## config.mk

```make
export PLATFORM = asap7
export DESIGN_NAME = rgb_to_grayscale_unit
export DESIGN_NICKNAME = d
export VERILOG_FILES = /design/src/rtl/gray_pkg.sv /design/src/rtl/gray_weight_mac.sv /design/src/rtl/rgb_to_grayscale_unit.sv
export SDC_FILE = /design/constraint.sdc
export NUM_CORES = 1
export LEC_CHECK = 0
export ABC_CLOCK_PERIOD_IN_PS = 640
export BUFFER_PORTS_ARGS = -buffer_cell BUFx2_ASAP7_75t_R
export CAP_MARGIN = 30
export CORE_MARGIN = 2
export CORE_UTILIZATION = 35
export CORNER = TC
export CTS_CLUSTER_DIAMETER = 20
export DETAILED_ROUTE_END_ITERATION = 10
export GPL_TIMING_DRIVEN = 0
export SYNTH_ARGS = -nofsm -noshare
export SYNTH_HDL_FRONTEND = slang
export SYNTH_SLANG_ARGS = --single-unit
```

## constraint.sdc

```tcl
# times in ps, capacitances in fF
create_clock -name clk -period 640 [get_ports clk]
set_input_delay 128 -clock clk [delete_from_list [all_inputs] [get_ports clk]]
set_output_delay 128 -clock clk [all_outputs]
set_load 2 [all_outputs]
```

## src/rtl/gray_pkg.sv

```systemverilog
// Shared definitions for the RGB-to-luma path and the downstream grayscale store.
// Weights are Q0.8 BT.601 luma coefficients and must sum to exactly 256.
package gray_pkg;
    localparam int DW    = 8;
    localparam int W_R   = 77;
    localparam int W_G   = 150;
    localparam int W_B   = 29;
    localparam int ROUND = 128;

    typedef logic [DW-1:0] luma_t;

    typedef struct packed {
        luma_t r;
        luma_t g;
        luma_t b;
    } rgb_t;
endpackage

```

## src/rtl/gray_weight_mac.sv

```systemverilog
// Stage-1 weighted products of one RGB pixel, followed by the rounding adder.
// Products are only loaded on a valid pixel, so junk on idle cycles never enters.
module gray_weight_mac
    import gray_pkg::*;
#(
    parameter int W_R = gray_pkg::W_R,
    parameter int W_G = gray_pkg::W_G,
    parameter int W_B = gray_pkg::W_B
) (
    input  logic  clk,
    input  logic  rst,
    input  logic  load,
    input  rgb_t  pixel,
    output luma_t luma
);
    // A 9-bit weight covers the degenerate case of a single weight equal to 256.
    localparam int PW = DW + 9;
    localparam int SW = DW + 11;

    logic [PW-1:0] prod_r;
    logic [PW-1:0] prod_g;
    logic [PW-1:0] prod_b;
    logic [SW-1:0] sum;
    logic          unused_sum_bits;

    always_ff @(posedge clk or negedge rst) begin
        if (!rst) begin
            prod_r <= '0;
            prod_g <= '0;
            prod_b <= '0;
        end else if (load) begin
            prod_r <= PW'(pixel.r) * PW'(W_R);
            prod_g <= PW'(pixel.g) * PW'(W_G);
            prod_b <= PW'(pixel.b) * PW'(W_B);
        end
    end

    // With weights summing to 256 the rounded total stays below 2^(DW+8).
    assign sum  = SW'(prod_r) + SW'(prod_g) + SW'(prod_b) + SW'(ROUND);
    assign luma = sum[DW+7:8];

    assign unused_sum_bits = ^{sum[SW-1:DW+8], sum[7:0]};
endmodule

```

## src/rtl/rgb_to_grayscale_unit.sv

```systemverilog
// Two-stage streaming RGB-to-luma converter: one pixel per clock, no backpressure.
// cam_done_i qualifies the pixel (there is no ready); done_o flags a new grayscale_o.
module rgb_to_grayscale_unit
    import gray_pkg::*;
#(
    parameter int DW  = gray_pkg::DW,
    parameter int W_R = gray_pkg::W_R,
    parameter int W_G = gray_pkg::W_G,
    parameter int W_B = gray_pkg::W_B
) (
    input  logic          clk,
    input  logic          rst,
    input  logic [DW-1:0] red_i,
    input  logic [DW-1:0] green_i,
    input  logic [DW-1:0] blue_i,
    input  logic          cam_done_i,
    output logic [DW-1:0] grayscale_o,
    output logic          done_o
);
    if (W_R + W_G + W_B != 256) begin : g_bad_weights
        $error("rgb_to_grayscale_unit: W_R + W_G + W_B must equal 256");
    end
    if (DW != gray_pkg::DW) begin : g_bad_width
        $error("rgb_to_grayscale_unit: DW must match gray_pkg::DW");
    end

    rgb_t  pixel;
    luma_t mac_luma;
    logic  v1;

    assign pixel = '{r: red_i, g: green_i, b: blue_i};

    gray_weight_mac #(
        .W_R (W_R),
        .W_G (W_G),
        .W_B (W_B)
    ) u_mac (
        .clk   (clk),
        .rst   (rst),
        .load  (cam_done_i),
        .pixel (pixel),
        .luma  (mac_luma)
    );

    // grayscale_o holds through gaps; only done_o tells the consumer it is new.
    always_ff @(posedge clk or negedge rst) begin
        if (!rst) begin
            v1          <= 1'b0;
            done_o      <= 1'b0;
            grayscale_o <= '0;
        end else begin
            v1     <= cam_done_i;
            done_o <= v1;
            if (v1) begin
                grayscale_o <= mac_luma;
            end
        end
    end
endmodule

```

==> results of run 1 <==
[cell usage after synthesis (4+ instances only)]
cell,instances
AOI21x1,16
AND4x1,14
MAJx2,25
AO22x1,4
NAND2x1,38
AO31x2,5
AND3x1,25
AO221x1,5
AND2x2,52
XNOR2x2,69
NOR2x1,32
OAI21x1,8
OR3x1,19
NOR3x1,4
OA211x2,7
DFFASRHQNx1,53
FAx1,38
XOR2x2,28
AO21x1,63
OA21x2,31
BUFx2,30
AO32x1,9
INVx1,79
BUFx3,4
OR2x2,9
BUFx6f,4
[layer usage]
metal / track usage / up-vias / share of wire
M1: - / 2317 / -
M2: 0.1218 / 3411 / 0.43
M3: 0.09953 / 198 / 0.49
M4: 0.01091 / 26 / 0.060
M5: 0.007664 / 0 / 0.017
M6: 0 / 0 / 0
M7: 0 / - / 0
[critical path, stage by stage]
cell	delay (ps)
BUFx2	25
BUFx6f	26
INVx2	20
FAx1	98
AND3x1	37
INVx1	12
FAx1	81
BUFx3	30
MAJx2	28
OA211x2	33
OA21x2	27
OA21x2	29
OA21x2	27
XNOR2x1	14
AO31x2	22
[area by class of cell]
type                    count  area, µm²
multi-input cells         519      62.81
tie cells                  53      2.318
well taps                 116      3.383
clock buffers               6     0.6853
repair buffers             24      1.779
fillers                  1252      151.5
plain buffers              38      3.120
flip-flops and latches     53      20.09
inverters                  82      3.645
clock inverters             1    0.08748
[flip-flops by register name, indices dropped and copies added, names as in the netlist]
signal	flops
done_o	1
grayscale_o	8
u_mac.prod_b	13
u_mac.prod_g	15
u_mac.prod_r	15
v1	1
[power by group through the flow]
| stage | clock [mW] | combinational (mW) | sequential (mW) |
|---|---|---|---|
| 6_report | 0.0519 | 0.762 | 0.168 |
| 5_1_grt | 0.0554 | 0.801 | 0.170 |
| 4_1_cts | 0.0526 | 0.764 | 0.168 |
| 3_5_place_dp | 0 | 0.763 | 0.171 |
| 3_3_place_gp | 0 | 0.758 | 0.171 |
| 2_1_floorplan | 0 | 0.698 | 0.166 |
[logic make-up after synthesis]
| kind of cell | Yosys count | synth area share |
|---|---|---|
| compound gates | 158 | 0.1962 |
| xor+xnor | 100 | 0.1793 |
| fa+ha+maj | 63 | 0.1230 |
| buf+inv | 120 | 0.07526 |
| flops | 53 | 0.2240 |
| other cells | 1 | 0.0004876 |
| simple gates | 198 | 0.2017 |
[final timing paths]
check | start | endpoint | slack, ps | depth (start not counted)
setup reg to reg | u_mac.prod_b[6]$_DFFE_PN0P_ | grayscale_o[5]$_DFFE_PN0P_ | 164 | 9
max in group asynchronous | rst | u_mac.prod_b[6]$_DFFE_PN0P_ | 480 | 1
hold / removal | u_mac.prod_g[15]$_DFFE_PN0P_ | u_mac.prod_g[15]$_DFFE_PN0P_ | 61 | 1
hold reg to reg | u_mac.prod_g[15]$_DFFE_PN0P_ | u_mac.prod_g[15]$_DFFE_PN0P_ | 61 | 1
setup / recovery | red_i[3] | u_mac.prod_r[13]$_DFFE_PN0P_ | 42 | 15
min in group asynchronous | rst | done_o$_DFF_PN0_ | 106 | 1
[stage by stage]
stage                     hold WS, ps  area [µm²]  setup TNS (ps)  std cells
final                           60.79       97.92               0        892
after global routing            62.90       97.92               0        892
after CTS                       61.17       97.74               0        890
after detailed placement        62.50       96.97          -114.5        883
after global placement          62.15       96.97          -102.5        883
after floorplan                 59.36       91.99               0        745
==> qor.csv, run 1 <==
stage,metric,value,unit
pwr,Pwr Total,0.9817,mW
die,initial core utilization,0.3596,
routing,DRT M2 WL,717,µm
clock_network,clk sinks,53,
logic_synthesis,Post-Syn Instances,693,
sta,endpoints failing setup,0,
logic_synthesis,Mapped Area,89.70,µm²
clock_network,hold-fix buffers at CTS,0,
sta,"Hold Vio Cnt, Final",0,
final_layout,Finished Core Util,0.3925,
run,# Max-Cap Violations,0,
clock_network,setup bufs post-CTS,0,
worst_setup_path,Critical Path RT,683,ps
final_layout,layout overhead on the synthesized area,9.168,%
routing,M3 WL,809,µm
final_layout,most frequent cells in the layout,"INVx1 (78), XNOR2x2 (69), AO21x1 (63)",
routing,antenna-violating nets left,0,
pwr,P_leak,63.05,nW
worst_setup_path,crit path DAT,641,ps
pwr,Internal,0.5753,mW
routing,Pre-antenna DRT Iters,4,
outcome,status,"finished, final reports clean",
die,Ports,36,
routing,routed vias/inst,6.673,
logic_synthesis,Area contributors post-synth,"DFFASRHQNx1 (22%), XNOR2x2 (12%), FAx1 (8.6%)",
sta,worst slew pin tran,248.3,ps
clock_network,Clock Path Buffers,2,
logic_synthesis,Synth async-reset ratio,1.000,
sta,Final Cycle Share,0.9350,
clock_network,H-tree Lvls,2,
die,Die Wd,20.01,µm
routing,final wirelength,1655,µm
sta,FMAX,1671,MHz
final_layout,"commonest non-fill, non-tap cell in the layout",INVx1,
logic_synthesis,leading area contributor after synthesis,DFFASRHQNx1,
routing,DRC errors left,0,
pwr,share of power burned in registers,0.171,
worst_setup_path,CP Capture Type,flop,
final_layout,share of post-route cells with drive strength above 1,0.3930,
logic_synthesis,sequential-to-total area share from yosys stat,0.2240,
die,die height,20.01,µm
sta,Worst Slack Setup Final,41.59,ps
routing,Detailed Route Iter0 Violations,156,
die,Die ar.,400.3,µm²
clock_network,Skew-Pair Late Insertion Delay,60,ps
clock_network,Worst-path clk slew,29,ps
placement,GP Congestion,0.5466,
worst_setup_path,Worst Path Max Fanout,10,
sta,Tmin final,598.4,ps
sta,unrepaired setup endpoints after global routing,false,
clock_network,CTS tree,built,
pwr,peak supply drop,7.762,mV
logic_synthesis,Yosys Warn Count,1,
global_route,largest net degree at the start of global routing,54,
pwr,Comb power frac,0.776,
routing,overall via count from detail_route,5952,
global_route,first-pass GRT wire length,2704,µm
global_route,All-Layer GR Usage,0.04955,
placement,hpwl dp,1353,µm
clock_network,Root Buffer Master,BUFx4,
worst_setup_path,crit start category,primary input,
clock_network,CTS buffer count,5,
logic_synthesis,Syn Area/Cell,0.1294,µm²
sta,clk_skew,4.198,ps
pwr,switching share of power,0.4139,
pwr,Net Switching,0.4064,mW
final_layout,Diodes inserted,0,
pwr,Clock power frac,0.053,
placement,Port Buffer Count,22,
final_layout,nets@finish,841,
logic_synthesis,Unique masters post-synth,38,
pwr,P per Cell Area,10030,nW/µm²
die,Placement Rows,58,
global_route,vias in the first global route,5450,
routing,Wirelength per Cell,1.855,µm
logic_synthesis,top cell type's share of synthesized area,0.2240,
worst_setup_path,kind of critical path,in -> reg,
worst_hold_path,class of the worst hold path,reg -> reg,
logic_synthesis,"Primary FF master, synth",DFFASRHQNx1,
placement,Place WS,-60.19,ps
logic_synthesis,Yosys reg bits,53,
sta,"Slew Viols, Final",0,
global_route,aggregate global routing overflow,0,
die,core area,249.5,µm²
sta,relative slew slack,0.2239,
routing,M4 wire len,100,µm
clock_network,Resize count post-CTS,0,
Note: power is estimated with default switching activity, not from simulation.
==> run 2, diff against run 1 <==
--- a/config.mk
+++ b/config.mk
@@ -5,6 +5,7 @@
 export SDC_FILE = /design/constraint.sdc
 export NUM_CORES = 1
 export LEC_CHECK = 0
+export ABC_AREA = 1
 export ABC_CLOCK_PERIOD_IN_PS = 640
 export BUFFER_PORTS_ARGS = -buffer_cell BUFx2_ASAP7_75t_R
 export CAP_MARGIN = 30
==> run 2 against run 1 <==
Net effect:
- combinational power rose by 12%
- synthesized cell count rose by 16%
- wire length rose by 1.4%
- clock skew rose by 0.56 ps
- sequential share of layout area fell by 1.7 points
- register-to-register slack improved by 54 ps
- cell count rose by 13%
- setup slack improved by 9.6 ps
- sequential power barely moved
- die area rose by 7.7%
- critical endpoint is now u_mac.prod_g[10]$_DFFE_PN0P_
- largest cell class unchanged
==> qor.csv, run 2 <==
stage,metric,value,unit
outcome,status,"finished, final reports clean",
final_layout,FF+latch area,20.09,µm²
routing,Detailed Route Iter0 Violations,113,
pwr,Internal,0.5595,mW
worst_setup_path,kind of cell adding the most delay to the critical path,adder cells,
clock_network,clk sinks,53,
final_layout,Finished Core Util,0.3884,
sta,Final Cycle Share,0.9201,
logic_synthesis,XOR/XNOR share of the synthesized area,0.1654,
die,Die Wd,20.76,µm
worst_setup_path,Worst path max stage delay,87,ps
logic_synthesis,Yosys reg bits,53,
clock_network,Skew-Pair Late Insertion Delay,61,ps
die,Ports,36,
logic_synthesis,Unique masters post-synth,39,
logic_synthesis,Area contributors post-synth,"DFFASRHQNx1 (20%), XOR2x2 (10%), NOR2x1 (8.0%)",
die,die height,20.76,µm
global_route,first-pass GRT wire length,2786,µm
logic_synthesis,Post-Syn Instances,803,
sta,worst slew pin tran,243.5,ps
pwr,P_leak,67.92,nW
pwr,Net Switching,0.5136,mW
die,Die ar.,431.1,µm²
global_route,largest net degree at the start of global routing,54,
placement,Place WS,-50.92,ps
global_route,All-Layer GR Usage,0.04818,
logic_synthesis,Mapped Area,98.36,µm²
final_layout,"commonest non-fill, non-tap cell in the layout",INVx1,
routing,antenna-violating nets left,0,
logic_synthesis,largest family of logic cells by synthesized area,simple AND/OR/NAND/NOR gates,
pwr,Comb power frac,0.795,
die,Placement Rows,61,
logic_synthesis,top cell type's share of synthesized area,0.2043,
logic_synthesis,area share of fa/ha/maj cells after synthesis,0.08286,
sta,Worst Slack Setup Final,51.14,ps
final_layout,layout overhead on the synthesized area,8.509,%
worst_setup_path,crit path DAT,633,ps
routing,DRT M2 WL,718,µm
worst_setup_path,WP buf/inv,3,
final_layout,share of post-route cells with drive strength above 1,0.2743,
sta,FMAX,1698,MHz
clock_network,Root Buffer Master,BUFx4,
logic_synthesis,leading area contributor after synthesis,DFFASRHQNx1,
pwr,Clock power frac,0.046,
logic_synthesis,Yosys Warn Count,1,
routing,M3 WL,841,µm
die,core area,274.8,µm²
routing,DRC errors left,0,
clock_network,H-tree Lvls,2,
routing,Pre-antenna DRT Iters,4,
worst_hold_path,class of the worst hold path,reg -> reg,
final_layout,nets@finish,951,
sta,hold_ws,55.71,ps
logic_synthesis,"Primary FF master, synth",DFFASRHQNx1,
worst_setup_path,CP Capture Type,flop,
sta,clk_skew,4.758,ps
clock_network,Clock Path Buffers,2,
logic_synthesis,Compound-Gate Fraction of Synth Area,0.2017,
logic_synthesis,sequential-to-total area share from yosys stat,0.2043,
final_layout,Multi-input gate area,70.06,µm²
sta,relative slew slack,0.2390,
pwr,switching share of power,0.4786,
worst_setup_path,kind of critical path,in -> reg,
sta,unrepaired setup endpoints after global routing,false,
sta,Tmin final,588.9,ps
sta,"Hold Vio Cnt, Final",0,
pwr,peak supply drop,8.794,mV
clock_network,Worst-path clk slew,29,ps
pwr,share of power burned in registers,0.159,
worst_setup_path,slowest cell on the critical path,FAx1,
logic_synthesis,Syn Area/Cell,0.1225,µm²
logic_synthesis,most frequent cell after synthesis,INVx1,
logic_synthesis,post-synthesis simple-gate area fraction,0.2622,
placement,GP Congestion,0.5495,
sta,endpoints failing setup,0,
pwr,P per Cell Area,10060,nW/µm²
routing,routed vias/inst,6.050,
routing,overall via count from detail_route,6098,
global_route,aggregate global routing overflow,0,
final_layout,biggest regs,"u_mac.prod_g (15), u_mac.prod_r (15), u_mac.prod_b (13)",
final_layout,most frequent cells in the layout,"INVx1 (126), NOR2x1 (90), NAND2x1 (73)",
routing,final wirelength,1678,µm
worst_setup_path,Worst Path Max Fanout,6,
logic_synthesis,top post-synthesis cells by count,"INVx1 (128), NOR2x1 (90), NAND2x1 (73)",
routing,Wirelength per Cell,1.665,µm
run,# Max-Cap Violations,0,
final_layout,fill cell count,1475,
final_layout,Diodes inserted,0,
worst_setup_path,Critical Path RT,684,ps
clock_network,CTS buffer count,5,
die,initial core utilization,0.3579,
placement,Port Buffer Count,23,
logic_synthesis,Synth async-reset ratio,1.000,
worst_setup_path,crit start category,primary input,
sta,"Slew Viols, Final",0,
routing,M4 wire len,88,µm
global_route,vias in the first global route,5800,
placement,hpwl dp,1450,µm
clock_network,CTS tree,built,
worst_setup_path,crit path cell chain,BUFx4f -> INVx1 -> FAx1 -> XNOR2x2 -> FAx1 -> INVx1 -> NAND3x1 -> NAND2x1 -> NOR2x1 -> NAND2x1 -> NOR3x1 -> NOR2x1 -> XOR2x1 -> AO21x1,
[run 2: worst reg2reg max path, delay by kind of cell (launching register included)]
| kind | cells | stage delay, ps |
|---|---|---|
| adders and majority gates | 2 | 130 |
| and+or+nand+nor | 3 | 84 |
| AOI/OAI and AO/OA | 1 | 12 |
| DFF | 1 | 80 |
| buffers and inverters | 1 | 15 |
| xor gates and xnor gates | 2 | 82 |
[run 2: area by class of cell]
| type | count | area share |
|---|---|---|
| tap | 122 | 0.03333 |
| multi-input combinational | 591 | 0.6564 |
| buffer | 24 | 0.02076 |
| sequential | 53 | 0.1883 |
| inverter | 134 | 0.05642 |
| clock inverter | 2 | 0.001776 |
| clock buffer | 5 | 0.004781 |
| tie | 53 | 0.02172 |
| timing repair buffer | 24 | 0.01653 |
[run 2: power by group through the flow]
stage | Sequential, mW | Combinational (mW) | Clock [mW]
6_report | 0.170 | 0.853 | 0.0497
3_3_place_gp | 0.174 | 0.855 | 0
5_1_grt | 0.173 | 0.904 | 0.0527
4_1_cts | 0.171 | 0.861 | 0.0501
3_5_place_dp | 0.174 | 0.860 | 0
2_1_floorplan | 0.168 | 0.789 | 0
[run 2: timing repair]
item / CTS / global route
gates resized for setup: 0 / 0
setup buffers: 0 / 1
setup endpoints to repair: 0 / 1
endpoints found under the hold margin: 0 / 0
hold buffers: 0 / 0
[run 2: metrics by stage]
stage / TNS, ps / instances / power [mW] / cell area, µm²
detailed placement: -199.9 / 1000 / 1.034 / 105.9
CTS: 0 / 1007 / 1.082 / 106.6
floorplan: 0 / 855 / 0.9570 / 100.7
global placement: -179.6 / 1000 / 1.029 / 105.9
global route: 0 / 1008 / 1.129 / 106.7
finish: 0 / 1008 / 1.073 / 106.7
[run 2: layer usage]
layer	vias to the layer above	part of all wire	GRT usage
M3	172	0.50	0.09883
M4	27	0.052	0.009871
M7	-	0	0
M1	2514	-	-
M2	3383	0.43	0.1174
M6	0	0	0
M5	2	0.017	0.006667
[run 2: final timing paths]
check | to | slack, ps | from | cells after the start
max in group asynchronous | u_mac.prod_b[2]$_DFFE_PN0P_ | 480 | rst | 1
min reg2reg | grayscale_o[6]$_DFFE_PN0P_ | 56 | grayscale_o[6]$_DFFE_PN0P_ | 1
max reg2reg | grayscale_o[5]$_DFFE_PN0P_ | 219 | u_mac.prod_g[6]$_DFFE_PN0P_ | 9
max | u_mac.prod_g[10]$_DFFE_PN0P_ | 51 | green_i[4] | 14
min | grayscale_o[6]$_DFFE_PN0P_ | 56 | grayscale_o[6]$_DFFE_PN0P_ | 1
min in group asynchronous | grayscale_o[5]$_DFFE_PN0P_ | 109 | rst | 1
[run 2: kinds of logic after synthesis]
| group | count (synthesis) |
|---|---|
| AOI/OAI and AO/OA | 183 |
| xor gates and xnor gates | 101 |
| adders and majority gates | 41 |
| buffers and inverters | 158 |
| DFF | 53 |
| other | 1 |
| and+or+nand+nor | 266 |
